This run uses the IHP SG13G2 PDK with a modified .lib file. The gates' delay, capacitance and power values were changed, so the results differ from those of the original IHP SG13G2. The other PDK files (.lef, .gds, wire RC) are unchanged.

File: src/rtl/ci_fir_mac.sv
// Nios II multicycle custom instruction: N-tap FIR with one shared MAC stepping a tap per cycle.
// Opcodes on n: PUSH sample, WCOEF write coefficient, CLEAR delay line, RCOEF read coefficient.
module ci_fir_mac #(
  parameter int unsigned DATA_W = 16,
  parameter int unsigned COEF_W = 16,
  parameter int unsigned TAPS   = 16,
  parameter int unsigned SHIFT  = 15
) (
  input  logic        clk,
  input  logic        reset,
  input  logic        clk_en,
  input  logic        start,
  input  logic [1:0]  n,
  input  logic [31:0] dataa,
  input  logic [31:0] datab,
  output logic [31:0] result,
  output logic        done
);

  localparam int unsigned PTR_W  = (TAPS > 1) ? $clog2(TAPS) : 1;
  localparam int unsigned PROD_W = DATA_W + COEF_W;
  localparam int unsigned ACC_W  = PROD_W + $clog2(TAPS);
  localparam int unsigned EXT_W  = (ACC_W > 32) ? ACC_W : 33;
  localparam logic [PTR_W-1:0] LAST = PTR_W'(TAPS - 1);

  localparam logic [1:0] OP_PUSH  = 2'd0;
  localparam logic [1:0] OP_WCOEF = 2'd1;
  localparam logic [1:0] OP_CLEAR = 2'd2;

  localparam logic [1:0] S_IDLE = 2'd0;
  localparam logic [1:0] S_MAC  = 2'd1;
  localparam logic [1:0] S_CLR  = 2'd2;
  localparam logic [1:0] S_RSP  = 2'd3;

  logic [1:0]               state_q, state_d;
  logic [PTR_W-1:0]         wr_ptr_q, wr_ptr_d;
  logic [PTR_W-1:0]         k_q, k_d;
  logic signed [ACC_W-1:0]  acc_q, acc_d;
  logic [31:0]              result_d;
  logic                     done_q, done_d;

  logic signed [DATA_W-1:0] x_mem    [TAPS];
  logic signed [COEF_W-1:0] coef_mem [TAPS];

  logic                     x_we;
  logic [PTR_W-1:0]         x_waddr;
  logic signed [DATA_W-1:0] x_wdata;
  logic                     c_we;

  logic [PTR_W-1:0]         idx;
  logic                     idx_ok;
  logic [PTR_W-1:0]         rd_idx;
  logic signed [PROD_W-1:0] prod;
  logic signed [ACC_W-1:0]  acc_sum;
  logic signed [EXT_W-1:0]  acc_sh;
  logic [EXT_W-32:0]        sat_hi;
  logic [31:0]              sat_c;
  logic                     unused_ok;

  assign unused_ok = &{1'b0, dataa};

  assign idx    = datab[PTR_W-1:0];
  assign idx_ok = datab < 32'(TAPS);

  // Newest sample sits at wr_ptr; tap k reads (wr_ptr - k) mod TAPS
  assign rd_idx  = (wr_ptr_q >= k_q) ? (wr_ptr_q - k_q) : (wr_ptr_q + PTR_W'(TAPS) - k_q);
  assign prod    = PROD_W'(x_mem[rd_idx]) * PROD_W'(coef_mem[k_q]);
  assign acc_sum = acc_q + ACC_W'(prod);
  assign acc_sh  = EXT_W'(acc_sum) >>> SHIFT;
  assign sat_hi  = acc_sh[EXT_W-1:31];
  assign sat_c   = ((&sat_hi) || !(|sat_hi)) ? acc_sh[31:0]
                 : (acc_sh[EXT_W-1] ? 32'h8000_0000 : 32'h7FFF_FFFF);

  assign done = done_q & clk_en;

  // Next-state and datapath control
  always_comb begin
    state_d  = state_q;
    wr_ptr_d = wr_ptr_q;
    k_d      = k_q;
    acc_d    = acc_q;
    result_d = result;
    x_we     = 1'b0;
    x_waddr  = wr_ptr_q;
    x_wdata  = dataa[DATA_W-1:0];
    c_we     = 1'b0;
    case (state_q)
      S_IDLE: begin
        if (start) begin
          case (n)
            OP_PUSH: begin
              x_we    = 1'b1;
              acc_d   = '0;
              k_d     = '0;
              state_d = S_MAC;
            end
            OP_WCOEF: begin
              c_we     = idx_ok;
              result_d = '0;
              state_d  = S_RSP;
            end
            OP_CLEAR: begin
              k_d     = '0;
              state_d = S_CLR;
            end
            default: begin
              result_d = idx_ok ? 32'(coef_mem[idx]) : 32'h0;
              state_d  = S_RSP;
            end
          endcase
        end
      end
      S_MAC: begin
        acc_d = acc_sum;
        k_d   = k_q + PTR_W'(1);
        if (k_q == LAST) begin
          result_d = sat_c;
          wr_ptr_d = (wr_ptr_q == LAST) ? '0 : wr_ptr_q + PTR_W'(1);
          state_d  = S_RSP;
        end
      end
      S_CLR: begin
        x_we    = 1'b1;
        x_waddr = k_q;
        x_wdata = '0;
        k_d     = k_q + PTR_W'(1);
        if (k_q == LAST) begin
          wr_ptr_d = '0;
          result_d = '0;
          state_d  = S_RSP;
        end
      end
      default: state_d = S_IDLE;
    endcase
    done_d = (state_d == S_RSP);
  end

  always_ff @(posedge clk or negedge reset) begin
    if (!reset) begin
      state_q  <= S_IDLE;
      wr_ptr_q <= '0;
      k_q      <= '0;
      acc_q    <= '0;
      result   <= '0;
      done_q   <= 1'b0;
    end else if (clk_en) begin
      state_q  <= state_d;
      wr_ptr_q <= wr_ptr_d;
      k_q      <= k_d;
      acc_q    <= acc_d;
      result   <= result_d;
      done_q   <= done_d;
    end
  end

  // Delay line and coefficient stores: at most one write each per cycle
  always_ff @(posedge clk or negedge reset) begin
    if (!reset) begin
      for (int i = 0; i < int'(TAPS); i++) begin
        x_mem[i]    <= '0;
        coef_mem[i] <= '0;
      end
    end else if (clk_en) begin
      if (x_we) x_mem[x_waddr] <= x_wdata;
      if (c_we) coef_mem[idx] <= dataa[COEF_W-1:0];
    end
  end

endmodule
File: config.mk
export PLATFORM = ihp-sg13g2
export DESIGN_NAME = ci_fir_mac
export DESIGN_NICKNAME = d
export VERILOG_FILES = /design/src/rtl/ci_fir_mac.sv
export SDC_FILE = /design/constraint.sdc
export NUM_CORES = 2
export LEC_CHECK = 0
export BUFFER_PORTS_ARGS = -buffer_cell sg13g2_buf_2
export CAP_MARGIN = 20
export CORE_MARGIN = 22
export CORE_UTILIZATION = 57
export CTS_BUF_LIST = sg13g2_buf_8
export DETAILED_ROUTE_END_ITERATION = 12
export LIB_FILES = /design/modified/sg13g2_stdcell_typ_1p20V_25C.lib
export MAX_ROUTING_LAYER = Metal4
export PLACE_DENSITY = 0.89
export SLEW_MARGIN = 30
export SYNTH_ARGS = -nofsm -noshare
export SYNTH_HDL_FRONTEND = slang
export SYNTH_SLANG_ARGS = --single-unit
File: constraint.sdc
create_clock -name clk -period 4.2 [get_ports clk]
set_clock_uncertainty 0.15 [all_clocks]
set_input_delay 0.21 -clock clk [delete_from_list [all_inputs] [get_ports clk]]
set_output_delay 0.21 -clock clk [all_outputs]
set_load 0.01 [all_outputs]
File: ihp-sg13g2_excerpts/config.mk
# Excerpt of ihp-sg13g2/config.mk
# The design's config.mk overrides what is set with ?=.
export DONT_USE_CELLS += \
sg13g2_lgcp_1 \
sg13g2_sighold \
sg13g2_slgcp_1 \
sg13g2_dfrbp_2
export IO_PLACER_V ?= Metal2
export IO_PLACER_H ?= Metal3
export MIN_ROUTING_LAYER    ?= Metal2
export MAX_ROUTING_LAYER    ?= Metal5
File: ihp-sg13g2_excerpts/tech.lef
# Excerpt of ihp-sg13g2/lef/sg13g2_tech.lef
LAYER Metal2
  TYPE ROUTING ;
  DIRECTION VERTICAL ;
  PITCH 0.48 ;
  WIDTH 0.20 ;
END Metal2
LAYER Metal3
  TYPE ROUTING ;
  DIRECTION HORIZONTAL ;
  PITCH 0.42 ;
  WIDTH 0.20 ;
END Metal3
LAYER Metal4
  TYPE ROUTING ;
  DIRECTION VERTICAL ;
  PITCH 0.48 ;
  WIDTH 0.20 ;
END Metal4
LAYER Metal5
  TYPE ROUTING ;
  DIRECTION HORIZONTAL ;
  PITCH 0.42 ;
  WIDTH 0.20 ;
END Metal5
# Excerpt of ihp-sg13g2/lef/sg13g2_stdcell.lef
SITE CoreSite
  CLASS CORE ;
  SIZE 0.48 BY 3.78 ;
END CoreSite
File: ihp-sg13g2_excerpts/setRC.tcl
# Excerpt of ihp-sg13g2/setRC.tcl
# Resistance in kohm and capacitance in pF, per um of wire. Final timing uses extracted values instead.
set_layer_rc -layer Metal2 -resistance 2.53519E-03 -capacitance 1.69121E-04
set_layer_rc -layer Metal3 -resistance 1.54329E-03 -capacitance 1.82832E-04
set_layer_rc -layer Metal4 -resistance 6.31424E-04 -capacitance 1.66454E-04
set_layer_rc -layer Metal5 -resistance 6.84051E-04 -capacitance 8.57431E-05
set_wire_rc -signal -resistance 2.07259E-03 -capacitance 1.73072E-04
set_wire_rc -clock -resistance 2.48603E-03 -capacitance 1.44812E-04
File: ihp-sg13g2_excerpts/modified/cells.lib
/* Modified .lib (not the original IHP SG13G2 values) */
/* An excerpt, not the whole library; the values are the modified ones that the flow read. Cells:
   for some kinds of gate, the type with the most total area after synthesis. Some cells of the
   worst setup path after synthesis are included. Delay tables are given for some arcs of that path,
   cut to the rows and columns near its slews and loads. Where several tables fit an arc's edges,
   the slowest sets its delay; tables that set no delay on this path are left out. Further tables
   are examples, with their first few index points only. Other cells, attributes and tables are
   omitted. */
/* /design/modified/sg13g2_stdcell_typ_1p20V_25C.lib (modified) */
library (sg13g2_stdcell_typ_1p20V_25C) {
  delay_model : table_lookup;
  capacitive_load_unit (1,pf);
  leakage_power_unit : "1pW";
  time_unit : "1ns";
  voltage_unit : "1V";
  nom_voltage : 1.2;
  power_lut_template (POWER_7x7ds1) {
    variable_1 : input_transition_time;
    variable_2 : total_output_net_capacitance;
  }
  lu_table_template (TIMING_DELAY_7x7ds1) {
    variable_1 : input_net_transition;
    variable_2 : total_output_net_capacitance;
  }
  power_lut_template (passive_POWER_7x1ds1) {
    variable_1 : input_transition_time;
  }
  cell (sg13g2_a21o_1) {
    area : 12.7008;
    pin (X) {
      direction : "output";
      function : "((A1*A2)+B1)";
      timing () {
        related_pin : "A1";
        timing_sense : positive_unate;
        timing_type : combinational;
        when : "!B1";
        cell_fall (TIMING_DELAY_7x7ds1) {
          index_1 ("0.0186, 0.0966");
          index_2 ("0.001, 0.0234");
          values ( \
            "0.061661, 0.104299", \
            "0.0816824, 0.124774" \
          );
        }
      }
    }
    pin (A1) {
      direction : "input";
      capacitance : 0.0033698;
      rise_capacitance : 0.00336038;
      fall_capacitance : 0.00337924;
    }
    pin (A2) {
      direction : "input";
      capacitance : 0.0034811;
      rise_capacitance : 0.00353572;
      fall_capacitance : 0.00342647;
    }
    pin (B1) {
      direction : "input";
      capacitance : 0.00326322;
      rise_capacitance : 0.00334299;
      fall_capacitance : 0.00318346;
    }
  }
  cell (sg13g2_a21oi_1) {
    area : 9.072;
    cell_leakage_power : 148.82;
    pin (Y) {
      direction : "output";
      function : "!((A1*A2)+B1)";
    }
    pin (A1) {
      direction : "input";
      capacitance : 0.00373726;
      rise_capacitance : 0.00370254;
      fall_capacitance : 0.00377198;
    }
    pin (A2) {
      direction : "input";
      capacitance : 0.00378137;
      rise_capacitance : 0.00383882;
      fall_capacitance : 0.00372392;
    }
    pin (B1) {
      direction : "input";
      capacitance : 0.00356908;
      rise_capacitance : 0.00365651;
      fall_capacitance : 0.00348166;
    }
  }
  cell (sg13g2_and2_1) {
    area : 9.072;
    cell_leakage_power : 86.6943;
    pin (X) {
      direction : "output";
      function : "(A*B)";
      timing () {
        related_pin : "B";
        timing_sense : positive_unate;
        timing_type : combinational;
        cell_fall (TIMING_DELAY_7x7ds1) {
          index_1 ("0.0186, 0.0966");
          index_2 ("0.001, 0.0234, 0.039");
          values ( \
            "0.0503847, 0.0967313, 0.125475", \
            "0.07984, 0.127114, 0.155975" \
          );
        }
      }
    }
    pin (A) {
      direction : "input";
      capacitance : 0.00300022;
      rise_capacitance : 0.00300236;
      fall_capacitance : 0.00299807;
    }
    pin (B) {
      direction : "input";
      capacitance : 0.00299262;
      rise_capacitance : 0.00305561;
      fall_capacitance : 0.00292963;
    }
  }
  cell (sg13g2_buf_1) {
    area : 7.2576;
    cell_leakage_power : 112.523;
    pin (X) {
      direction : "output";
      function : "A";
    }
    pin (A) {
      direction : "input";
      capacitance : 0.00242183;
      rise_capacitance : 0.00245322;
      fall_capacitance : 0.00239043;
    }
  }
  cell (sg13g2_buf_16) {
    area : 45.36;
    pin (X) {
      direction : "output";
      function : "A";
      timing () {
        related_pin : "A";
        timing_sense : positive_unate;
        timing_type : combinational;
        cell_rise (TIMING_DELAY_7x7ds1) {
          index_1 ("0.0186, 0.0966");
          index_2 ("0.001, 0.3744");
          values ( \
            "0.044216, 0.102654", \
            "0.0739519, 0.133333" \
          );
        }
      }
    }
    pin (A) {
      direction : "input";
      capacitance : 0.0182434;
      rise_capacitance : 0.0185493;
      fall_capacitance : 0.0179375;
    }
  }
  cell (sg13g2_dfrbpq_1) {
    area : 48.9888;
    cell_leakage_power : 576.883;
    pin (Q) {
      direction : "output";
      function : "IQ";
      timing () {
        related_pin : "CLK";
        timing_sense : non_unate;
        timing_type : rising_edge;
        cell_rise (TIMING_DELAY_7x7ds1) {
          index_1 ("0.0186, 0.0966");
          index_2 ("0.001, 0.0234, 0.039");
          values ( \
            "0.139118, 0.197185, 0.235736", \
            "0.172556, 0.231135, 0.269789" \
          );
        }
      }
    }
    pin (CLK) {
      direction : "input";
      capacitance : 0.00351749;
      rise_capacitance : 0.00377107;
      fall_capacitance : 0.00322165;
      internal_power () {
        rise_power (passive_POWER_7x1ds1) {
          index_1 ("0.0186, 0.0966, 0.174");
          values ( \
            "0.010384, 0.0100209, 0.0100457" \
          );
        }
      }
    }
    pin (D) {
      direction : "input";
      capacitance : 0.00180292;
      rise_capacitance : 0.0017901;
      fall_capacitance : 0.00181574;
    }
    pin (RESET_B) {
      direction : "input";
      capacitance : 0.00646006;
      rise_capacitance : 0.00647267;
      fall_capacitance : 0.00644954;
    }
    ff (IQ,IQN) {
      clear : "RESET_B'";
      clocked_on : "CLK";
      next_state : "D";
    }
  }
  cell (sg13g2_inv_1) {
    area : 5.4432;
    cell_leakage_power : 59.223;
    pin (Y) {
      direction : "output";
      function : "!(A)";
      timing () {
        related_pin : "A";
        timing_sense : negative_unate;
        timing_type : combinational;
        cell_rise (TIMING_DELAY_7x7ds1) {
          index_1 ("0.0186, 0.0966, 0.174");
          index_2 ("0.001, 0.0234, 0.039");
          values ( \
            "0.0121332, 0.0500892, 0.0756008", \
            "0.0235017, 0.0751536, 0.101682", \
            "0.029181, 0.0950077, 0.12463" \
          );
        }
      }
    }
    pin (A) {
      direction : "input";
      capacitance : 0.00432985;
      rise_capacitance : 0.00440799;
      fall_capacitance : 0.00425172;
    }
  }
  cell (sg13g2_mux2_1) {
    area : 18.144;
    cell_leakage_power : 184.754;
    pin (X) {
      direction : "output";
      function : "(!S*A0)+(S*A1)";
      timing () {
        related_pin : "S";
        timing_sense : negative_unate;
        timing_type : combinational;
        when : "(A0 * !A1)";
        cell_fall (TIMING_DELAY_7x7ds1) {
          index_1 ("0.0186, 0.0966");
          index_2 ("0.001, 0.0234");
          values ( \
            "0.0859363, 0.126904", \
            "0.106635, 0.147558" \
          );
        }
      }
      internal_power () {
        related_pin : "S";
        rise_power (POWER_7x7ds1) {
          index_1 ("0.0186, 0.0966, 0.174");
          index_2 ("0.001, 0.0234, 0.039");
          values ( \
            "0.00771525, 0.00803876, 0.00806214", \
            "0.00763762, 0.00794472, 0.00799436", \
            "0.0076111, 0.00785802, 0.00791038" \
          );
        }
      }
    }
    pin (A0) {
      direction : "input";
      capacitance : 0.00314202;
      rise_capacitance : 0.00319;
      fall_capacitance : 0.00309403;
    }
    pin (A1) {
      direction : "input";
      capacitance : 0.00325961;
      rise_capacitance : 0.0033074;
      fall_capacitance : 0.00321182;
    }
    pin (S) {
      direction : "input";
      capacitance : 0.00570685;
      rise_capacitance : 0.00575915;
      fall_capacitance : 0.00565455;
    }
  }
  cell (sg13g2_nand2_1) {
    area : 7.2576;
    cell_leakage_power : 108.057;
    pin (Y) {
      direction : "output";
      function : "!(A*B)";
      timing () {
        related_pin : "B";
        timing_sense : negative_unate;
        timing_type : combinational;
        cell_rise (TIMING_DELAY_7x7ds1) {
          index_1 ("0.0186, 0.0966, 0.174");
          index_2 ("0.001, 0.0234, 0.039");
          values ( \
            "0.017741, 0.0604588, 0.0894691", \
            "0.0349985, 0.0894269, 0.119269", \
            "0.0441784, 0.112627, 0.145694" \
          );
        }
      }
    }
    pin (A) {
      direction : "input";
      capacitance : 0.00378057;
      rise_capacitance : 0.00383521;
      fall_capacitance : 0.00372593;
    }
    pin (B) {
      direction : "input";
      capacitance : 0.00390134;
      rise_capacitance : 0.0040558;
      fall_capacitance : 0.00374686;
    }
  }
  cell (sg13g2_nor2_1) {
    area : 7.2576;
    cell_leakage_power : 111.947;
    pin (Y) {
      direction : "output";
      function : "!(A+B)";
    }
    pin (A) {
      direction : "input";
      capacitance : 0.00395288;
      rise_capacitance : 0.00391583;
      fall_capacitance : 0.00398993;
    }
    pin (B) {
      direction : "input";
      capacitance : 0.00379478;
      rise_capacitance : 0.0038906;
      fall_capacitance : 0.00369894;
    }
  }
  cell (sg13g2_nor4_2) {
    area : 21.7728;
    pin (Y) {
      direction : "output";
      function : "!(A+B+C+D)";
      timing () {
        related_pin : "C";
        timing_sense : negative_unate;
        timing_type : combinational;
        cell_rise (TIMING_DELAY_7x7ds1) {
          index_1 ("0.0186, 0.0966, 0.174");
          index_2 ("0.001, 0.0468");
          values ( \
            "0.0741066, 0.29687", \
            "0.0932837, 0.318029", \
            "0.106175, 0.337703" \
          );
        }
      }
    }
    pin (A) {
      direction : "input";
      capacitance : 0.00748654;
      rise_capacitance : 0.00740006;
      fall_capacitance : 0.00757302;
    }
    pin (B) {
      direction : "input";
      capacitance : 0.00743231;
      rise_capacitance : 0.00740975;
      fall_capacitance : 0.00745485;
    }
    pin (C) {
      direction : "input";
      capacitance : 0.00737368;
      rise_capacitance : 0.0074102;
      fall_capacitance : 0.00733716;
    }
    pin (D) {
      direction : "input";
      capacitance : 0.00719416;
      rise_capacitance : 0.00743428;
      fall_capacitance : 0.00695404;
    }
  }
  cell (sg13g2_o21ai_1) {
    area : 9.072;
    cell_leakage_power : 164.632;
    pin (Y) {
      direction : "output";
      function : "!((A1+A2)*B1)";
      timing () {
        related_pin : "A1";
        timing_sense : negative_unate;
        timing_type : combinational;
        cell_fall (TIMING_DELAY_7x7ds1) {
          index_1 ("0.0966, 0.174, 0.3294");
          index_2 ("0.001, 0.0234");
          values ( \
            "0.0512485, 0.123588", \
            "0.0629202, 0.144409", \
            "0.078029, 0.178184" \
          );
        }
      }
    }
    pin (A1) {
      direction : "input";
      capacitance : 0.00424815;
      rise_capacitance : 0.00436487;
      fall_capacitance : 0.00413144;
    }
    pin (A2) {
      direction : "input";
      capacitance : 0.00420916;
      rise_capacitance : 0.0044447;
      fall_capacitance : 0.00397361;
    }
    pin (B1) {
      direction : "input";
      capacitance : 0.00404413;
      rise_capacitance : 0.00415752;
      fall_capacitance : 0.00393075;
    }
  }
  cell (sg13g2_or2_1) {
    area : 9.072;
    cell_leakage_power : 142.47;
    pin (X) {
      direction : "output";
      function : "(A+B)";
      timing () {
        related_pin : "A";
        timing_sense : positive_unate;
        timing_type : combinational;
        cell_rise (TIMING_DELAY_7x7ds1) {
          index_1 ("0.0186, 0.0966");
          index_2 ("0.001, 0.0234, 0.039");
          values ( \
            "0.043966, 0.095426, 0.129304", \
            "0.0729537, 0.124822, 0.158741" \
          );
        }
      }
    }
    pin (A) {
      direction : "input";
      capacitance : 0.00360437;
      rise_capacitance : 0.00359058;
      fall_capacitance : 0.00361816;
    }
    pin (B) {
      direction : "input";
      capacitance : 0.0033538;
      rise_capacitance : 0.00342948;
      fall_capacitance : 0.00327809;
    }
  }
  cell (sg13g2_xnor2_1) {
    area : 14.5152;
    cell_leakage_power : 149.971;
    pin (Y) {
      direction : "output";
      function : "!(A^B)";
      timing () {
        related_pin : "A";
        timing_sense : non_unate;
        timing_type : combinational;
        cell_rise (TIMING_DELAY_7x7ds1) {
          index_1 ("0.0186, 0.0966");
          index_2 ("0.001, 0.0234, 0.039");
          values ( \
            "0.0391652, 0.134219, 0.19897", \
            "0.0589952, 0.15738, 0.222393" \
          );
        }
      }
      internal_power () {
        related_pin : "B";
        rise_power (POWER_7x7ds1) {
          index_1 ("0.0186, 0.0966, 0.174");
          index_2 ("0.001, 0.0234, 0.039");
          values ( \
            "0.00604554, 0.00602042, 0.00588326", \
            "0.00578928, 0.00590909, 0.00587998", \
            "0.00579352, 0.00591969, 0.00587789" \
          );
        }
      }
    }
    pin (A) {
      direction : "input";
      capacitance : 0.00556557;
      rise_capacitance : 0.00559843;
      fall_capacitance : 0.00553271;
    }
    pin (B) {
      direction : "input";
      capacitance : 0.00503743;
      rise_capacitance : 0.00505851;
      fall_capacitance : 0.00501634;
    }
  }
}
# results with the modified .lib
### After elaboration in Yosys (flattened, before gate mapping)

Cells that the tools add are included.

| cells by class | value |
|---|---|
| bitwise gates (word level) | 5 |
| multiplexer cells | 43 |
| reductions and logical operators | 16 |
| $add $sub $neg | 4 |
| order comparisons | 7 |
| multipliers | 1 |
| equality and inequality tests | 13 |

Operators by type and width:

| operator | count |
|---|---|
| 256-bit bitwise mux | 2 |
| 16-bit binary-select mux with 4-bit select | 3 |
| 16-bit 2-to-1 mux | 9 |
| 16-bit demux with 4-bit select | 2 |
| 32-bit 2-to-1 mux | 4 |
| 32-bit one-hot mux with 3 select lines | 1 |
| 36-bit 2-to-1 mux | 2 |
| 36-bit one-hot mux with 2 select lines | 1 |
| 32-bit one-hot mux with 2 select lines | 1 |
| 36-bit by 32-bit adder with 36-bit output | 1 |
| 32-bit by 5-bit less-than comparator with 1-bit output (second input constant) | 1 |
| 16-bit by 16-bit multiplier with 32-bit output | 1 |
| 4-bit 2-to-1 mux | 6 |
| 5-bit greater-or-equal comparator (second input constant) | 4 |
| 4-bit NOT with 5-bit output | 4 |
| 4-bit one-hot mux with 2 select lines | 2 |
| 4-bit AND reduction | 3 |
| 5-bit by 1-bit less-than comparator with 1-bit output (second input constant) | 2 |
| 2-bit != test (second input constant) | 5 |
| 4-bit by 1-bit adder with 4-bit output (second input constant) | 2 |
| 4-bit equality test (second input constant) | 2 |
| 2-bit one-hot mux with 2 select lines | 2 |
| 2-bit equality test (second input constant) | 3 |
| 6-bit AND reduction | 1 |
| 13 further kinds | 25 |

| storage, ports and cells | value |
|---|---|
| bits in registers | 591 |
| output and inout bits | 33 |
| logic and storage cells | 127 |
| input bits | 70 |

### Depth between registers and ports, before layout

| logic depth | value |
|---|---|
| depth after elaboration | 9 |
| mapped depth | 47 |
| depth with buffers taken out | 35 |

### Worst setup path before layout

Ideal clock, no wire load.

| timing path | value |
|---|---|
| path type | flip-flop to flip-flop |
| start point | register k_q[0] |
| end point | register result[18] |
| period minus slack after synthesis | 4.111 ns |
| required time | 3.947 ns |
| data arrival time | 3.858 ns |
| path buffers | 8 |
| library setup time | 0.103 ns |
| setup slack | 0.089 ns |
| cell stages (with the launch flop) | 44 |
| path through | dfrbpq_1 buf_8 nor2b_2 buf_8 o21ai_1 xnor2_1 buf_8 buf_16 mux2_1 nor4_2 nor2_2 buf_8 mux2_1 and4_1 buf_8 xor2_1 xnor2_1 xnor2_1 [8 not listed] nand3_1 a221oi_1 buf_4 o21ai_1 nand2_2 a221oi_1 o21ai_1 a21o_1 a221oi_1 o21ai_1 and3_1 buf_4 nand2_1 nand4_1 a21oi_2 xor2_1 o21ai_1 and2_1 |

| between the ends | value |
|---|---|
| longest elaborated chain between the ends | 9 |
| elaborated cells on any way between the ends | 17 |
| those cells by class | add/sub: 2; mul: 1; eq/ne: 3; mux: 8; bitwise: 2; reduce/logical: 1 |

Ends and longest elaborated chain:

| what | line | text |
|---|---|---|
| start, declared | 37 | `logic [PTR_W-1:0] k_q, k_d;` |
| start signal, assigned | 149 | `k_q <= k_d;` |
| 4-bit subtractor | 66 | `assign rd_idx = (wr_ptr_q >= k_q) ? (wr_ptr_q - k_q) : (wr_ptr_q + PTR_W'(TAPS) - k_q);` |
| 4-bit NOT with 5-bit output (implied by the code) | 67 | `assign prod = PROD_W'(x_mem[rd_idx]) * PROD_W'(coef_mem[k_q]);` |
| 16-bit binary-select mux with 4-bit select | 67 |  |
| 16-bit 2-to-1 mux (implied by the code) (2 in series) | 67 |  |
| 16-bit by 16-bit multiplier with 32-bit output | 67 |  |
| 36-bit by 32-bit adder with 36-bit output | 68 | `assign acc_sum = acc_q + ACC_W'(prod);` |
| 32-bit 2-to-1 mux | 116 | `if (k_q == LAST) begin` |
| 32-bit one-hot mux with 3 select lines | 87 | `case (state_q)` |
| end signal, assigned | 151 | `result <= result_d;` |
| end, declared | 16 | `output logic [31:0] result,` |

Several ways; a longest one is shown, not always the timed one. The select of a mux whose other input is x is not followed.
A chain may end at the register's enable or synchronous reset.

### Final worst setup path

| timing path | value |
|---|---|
| start point | register k_q[1] |
| end point | register result[4] |

Same word-level chain as after synthesis.

### Use of the excerpt's cells after synthesis

Cells by type:

| cell | count | area (um2) |
|---|---|---|
| dfrbpq_1 | 580 | 28413.5 |
| mux2_1 | 640 | 11612.2 |
| xnor2_1 | 440 | 6386.7 |
| nand2_1 | 573 | 4158.6 |
| o21ai_1 | 442 | 4009.8 |
| buf_1 | 392 | 2845.0 |
| a21oi_1 | 311 | 2821.4 |
| nor2_1 | 378 | 2743.4 |
| and2_1 | 134 | 1215.6 |
| a21o_1 | 91 | 1155.8 |
| inv_1 | 130 | 707.6 |
| or2_1 | 69 | 626.0 |
| buf_16 | 3 | 136.1 |
| nor4_2 | 5 | 108.9 |
| types not in the excerpt (27) | 1429 | 21502.8 |
| total | 5617 | 88443.2 |

### Cell delays on the worst setup path before layout

Ideal clock, no wire load.

| start of the path | value |
|---|---|
| path type | flip-flop to flip-flop |
| clock arrival at the launching flip-flop | 0.0000 ns |

Arc by arc:

| cell | arc | transitions | slew at the input (ns) | fanout | load (pF) | cell delay (ns) | arrival at the output (ns) |
|---|---|---|---|---|---|---|---|
| dfrbpq_1 | CLK -> Q | rise -> rise | 0.0000 | 1 | 0.0093 | 0.1527 | 0.1527 |
| buf_8 | A -> X | rise -> rise | 0.0437 | 4 | 0.0220 | 0.0603 | 0.2129 |
| nor2b_2 | B_N -> Y | rise -> rise | 0.0203 | 3 | 0.0204 | 0.1108 | 0.3238 |
| buf_8 | A -> X | rise -> rise | 0.0822 | 10 | 0.0348 | 0.0791 | 0.4028 |
| o21ai_1 | A2 -> Y | rise -> fall | 0.0264 | 2 | 0.0112 | 0.0595 | 0.4623 |
| xnor2_1 | A -> Y | fall -> rise | 0.0610 | 1 | 0.0093 | 0.0859 | 0.5482 |
| buf_8 | A -> X | rise -> rise | 0.0819 | 6 | 0.0474 | 0.0829 | 0.6311 |
| buf_16 | A -> X | rise -> rise | 0.0310 | 10 | 0.0808 | 0.0615 | 0.6926 |
| mux2_1 | S -> X | rise -> fall | 0.0271 | 2 | 0.0109 | 0.1062 | 0.7988 |
| nor4_2 | C -> Y | fall -> rise | 0.0356 | 5 | 0.0239 | 0.1897 | 0.9885 |
| nor2_2 | B -> Y | rise -> fall | 0.2091 | 1 | 0.0090 | 0.0618 | 1.0504 |
| buf_8 | A -> X | fall -> fall | 0.0444 | 10 | 0.0403 | 0.0705 | 1.1209 |
| [20 not listed] | n/a | n/a | n/a | n/a | n/a | n/a | n/a |
| o21ai_1 | A1 -> Y | rise -> fall | 0.1189 | 3 | 0.0130 | 0.0949 | 3.1245 |
| a21o_1 | A1 -> X | fall -> fall | 0.0716 | 2 | 0.0074 | 0.0875 | 3.2120 |
| a221oi_1 | B2 -> Y | fall -> rise | 0.0273 | 1 | 0.0044 | 0.0946 | 3.3067 |
| o21ai_1 | A2 -> Y | rise -> fall | 0.0839 | 2 | 0.0103 | 0.0716 | 3.3782 |
| and3_1 | C -> X | fall -> fall | 0.0562 | 1 | 0.0038 | 0.0779 | 3.4562 |
| buf_4 | A -> X | fall -> fall | 0.0209 | 3 | 0.0116 | 0.0560 | 3.5122 |
| nand2_1 | B -> Y | fall -> rise | 0.0191 | 1 | 0.0041 | 0.0237 | 3.5360 |
| nand4_1 | B -> Y | rise -> fall | 0.0210 | 1 | 0.0068 | 0.0793 | 3.6152 |
| a21oi_2 | B1 -> Y | fall -> rise | 0.0772 | 1 | 0.0052 | 0.0487 | 3.6640 |
| xor2_1 | B -> X | rise -> rise | 0.0381 | 2 | 0.0089 | 0.0923 | 3.7562 |
| o21ai_1 | A2 -> Y | rise -> fall | 0.0757 | 1 | 0.0029 | 0.0456 | 3.8019 |
| and2_1 | B -> X | fall -> fall | 0.0301 | 1 | 0.0018 | 0.0564 | 3.8583 |

| at the end point | value |
|---|---|
| data arrival time | 3.8583 ns |
| required time | 3.9469 ns |
| setup slack | 0.0886 ns |

# results with the modified .lib
==> results by group <==
Outcome
  – Status: finished, violations left
  – Violated checks: DRC, fanout limit, setup timing

Final layout
  – Multi-input logic area: 53,400 sq um
  – Finished Layout Cells: 7,182
  – Fillers: 6,469
  – Fin nets: 7,242
  – Ant diodes: 0
  – Area delta synth->final: 16.5%
  – Share of cells above drive strength 1: 9.82%
  – Fin area: 103,000 sq um
  – Sequential standard cell area: 28,400 sq um

Synthesis
  – Count of state elements after synthesis: 580
  – Yosys cell types: 41
  – Synth area leader: dfrbpq_1
  – Synthesized area per cell: 15.7 sq um
  – Most instantiated cells after synthesis: mux2_1, dfrbpq_1, nand2_1, o21ai_1, xnor2_1
  – Syn nets: 5,687
  – Register area share after synthesis: 32.1%
  – Synth Flop Type: dfrbpq_1
  – YS warnings: 1
  – Cells after Synth: 5,617
  – Area contributors post-synth: dfrbpq_1, mux2_1, mux4_1
  – Count leader, synth: mux2_1
  – Synth top area share: 32.1%
  – Mapped cell area: 88,400 sq um

Worst hold path
  – Min-delay worst type: input port to flip-flop

Timing
  – Max Clk Rate: 190 MHz
  – Final setup viols: 34
  – Fin crit period: 5.27 ns
  – Final Hold Viols: 0
  – RSZ-0062 raised after global routing: yes
  – Pins Over Slew Limit: 0
  – Max-fanout violation count: 1
  – Relative slew slack: 61.4%
  – Part of the cycle the worst path needs: 126%
  – Final worst setup slack: -1.07 ns
  – WHS: 0.0814 ns
  – Worst-Margin Slew: 0.967 ns

Place
  – Post-DP Area: 98,100 sq um
  – Dpl cells: 6,887
  – Hpwl dp: 188 mm
  – Port bufs: 86
  – GPL Wtd Cong: 0.716

Detailed routing
  – Post-Route WL: 300 mm
  – First-pass DRT Iterations: 13
  – Drt via density: 8.08
  – Via Count: 58.1k
  – Routed len/inst: 41.7 microns
  – Routed Antenna Nets: 0
  – DRT iter0 DRCs: 9,193
  – Drc violations: 3

Critical path
  – WS Path Type: flip-flop to flip-flop
  – WP data required: 4.29 ns
  – Crit Path Max Fanout: 7
  – CP dominant cell by count: buf_1
  – CP arrival: 5.36 ns
  – Setup crit end kind: flip-flop
  – Critical path's slowest cell: o21ai_1
  – CP peak stage delay: 0.23 ns
  – Worst Setup Start Kind: flip-flop
  – Delay-heaviest family, CP: buffers and inverters
  – Worst Path Buf+Inv: 29

Floorplanning
  – Starting Density: 57.2%
  – # rows: 104
  – Well-Tap Cells: 0
  – Core Area: 155,000 sq um
  – Die Ht: 438 microns
  – Ports: 103
  – Die Width: 438 microns
  – Die Footprint: 192,000 sq um

Pwr
  – Pwr dens: 333 nW/um^2
  – Leakage dissipation: 3480 nW
  – Power share of the combinational group: 64.3%
  – Internal: 0.0184 W
  – Switching fraction of total power: 46.4%
  – Max IR drop VDD: 9100 uV
  – Share of power burned in registers: 26.3%
  – Clk pwr share: 9.5%
  – Switching power total: 0.0159 W

Clock tree
  – Clk sinks: 580
  – Reg clk slew, reported paths: 0.04 ns
  – Worst-case clock buffer depth: 3
  – Skew-Pair Late Insertion Delay: 0.37 ns
  – Root buf cell: buf_8
  – TritonCTS clock tree: done
  – CTS H-tree depth: 4
  – Cts bufs inserted: 91

Global routing
  – Initial antenna violation count: 0
  – Congestion Overflow GR: 0
  – GRT Total Usage: 25.4%
  – Vias in the first global route: 50.5k
  – Largest net degree at the start of global routing: 17
  – First-pass GRT wire length: 409 mm

Flow run
  – Max-cap violation count: 0
-- stage by stage --
stage	power [W]	setup TNS [ns]	util, %	worst slack [ns]
after CTS	0.0320	-0.900	66.0	-0.105
after global routing	0.0353	-21.33	66.6	-1.08
final	0.0343	-20.77	66.6	-1.07
after detailed placement	0.0279	-5.52	63.4	-0.401
after global placement	0.0268	-1.06	63.4	-0.128
after floorplan	0.0219	0	-	0.0886
-- kinds of logic after synthesis --
group                     count (synthesis)  share of synthesized area [%]
buffers and inverters                   756                           7.86
muxes                                   818                           20.8
AOI/OAI and AO/OA                      1081                           12.4
DFF                                     580                           32.1
and+or+nand+nor                        1806                           17.4
xor gates and xnor gates                576                           9.45
-- worst reg2reg max path, delay by kind of cell (launching register included) --
family                 cells  stage delay, ns
AND/OR/NAND/NOR            7            0.78
multiplexers               2            0.33
XOR/XNOR                   5            0.68
flip-flops                 1            0.20
buffers and inverters     29            2.02
AO/OA/AOI/OAI              9            1.07
-- layout by cell type, fill, tap and decap left out, drive strengths merged --
master | Yosys | routed
nand3 | 125 | 125
a22oi | 136 | 136
and4 | 12 | 12
inv | 131 | 137
nor3 | 86 | 86
nor2 | 387 | 387
mux4 | 178 | 178
nor2b | 85 | 85
or3 | 30 | 30
nand4 | 78 | 78
and2 | 134 | 134
or4 | 8 | 8
xor2 | 136 | 136
nor4 | 40 | 40
nand2b | 127 | 127
nand3b | 21 | 21
xnor2 | 440 | 440
buf | 625 | 2166
mux2 | 640 | 640
and3 | 27 | 27
dfrbpq | 580 | 580
a221oi | 93 | 93
a21oi | 318 | 318
nand2 | 577 | 577
o21ai | 442 | 442
a21o | 92 | 92
dlygate4sd3 | 0 | 18
or2 | 69 | 69
-- area by class of cell --
class / count / share of cell area, %
Inverter: 131 / 0.694
Clock buffer: 97 / 2.22
Sequential cell: 580 / 27.6
Clock inverter: 6 / 0.0405
Timing Repair Buffer: 2087 / 17.6
Multi-Input combinational cell: 4281 / 51.9
-- path summary, 6_finish.rpt --
| kind | from | end | slack (ns) | cells past startpoint |
|---|---|---|---|---|
| max | k_q[1] | result[4] | -1.07 | 52 |
| min | start | state_q[0] | 0.08 | 6 |
| max reg2reg | k_q[1] | result[4] | -1.07 | 52 |
| min reg2reg | result[10] | result[10] | 0.09 | 2 |
| max in group asynchronous | reset | coef_mem[153] | 2.57 | 7 |
| min in group asynchronous | reset | x_mem[130] | 0.12 | 1 |
-- sequential cells by signal, indices dropped and copies added, names as in the netlist --
name,flops
result,21
coef_mem,256
acc_q,36
state_q,2
k_q,4
x_mem,256
done_q,1
wr_ptr_q,4
-- power by group through the flow --
stage | clock (W) | combinational [W] | sequential, W
global placement | 0 | 0.0180 | 0.00886
global route | 0.00331 | 0.0229 | 0.00905
finish | 0.00325 | 0.0221 | 0.00902
detailed placement | 0 | 0.0189 | 0.00895
CTS | 0.00304 | 0.0200 | 0.00893
floorplan | 0 | 0.0133 | 0.00866
-- routing by layer --
layer   GRT usage, %  routed length (microns)  vias up
Metal5             -                        0        -
Metal3          24.5                   112000     8534
Metal2          45.1                   118000    26209
Metal1             -                        -    23318
Metal4          6.85                    70300        0
-- timing repair --
item	4_1_cts	5_1_grt
setup buffers	105	75
endpoints found under the hold margin	79	0
resized for setup	122	80
hold buffers	18	0
pin swaps	110	127
setup endpoints to repair	21	30
Power figures use the tool's default switching activity.
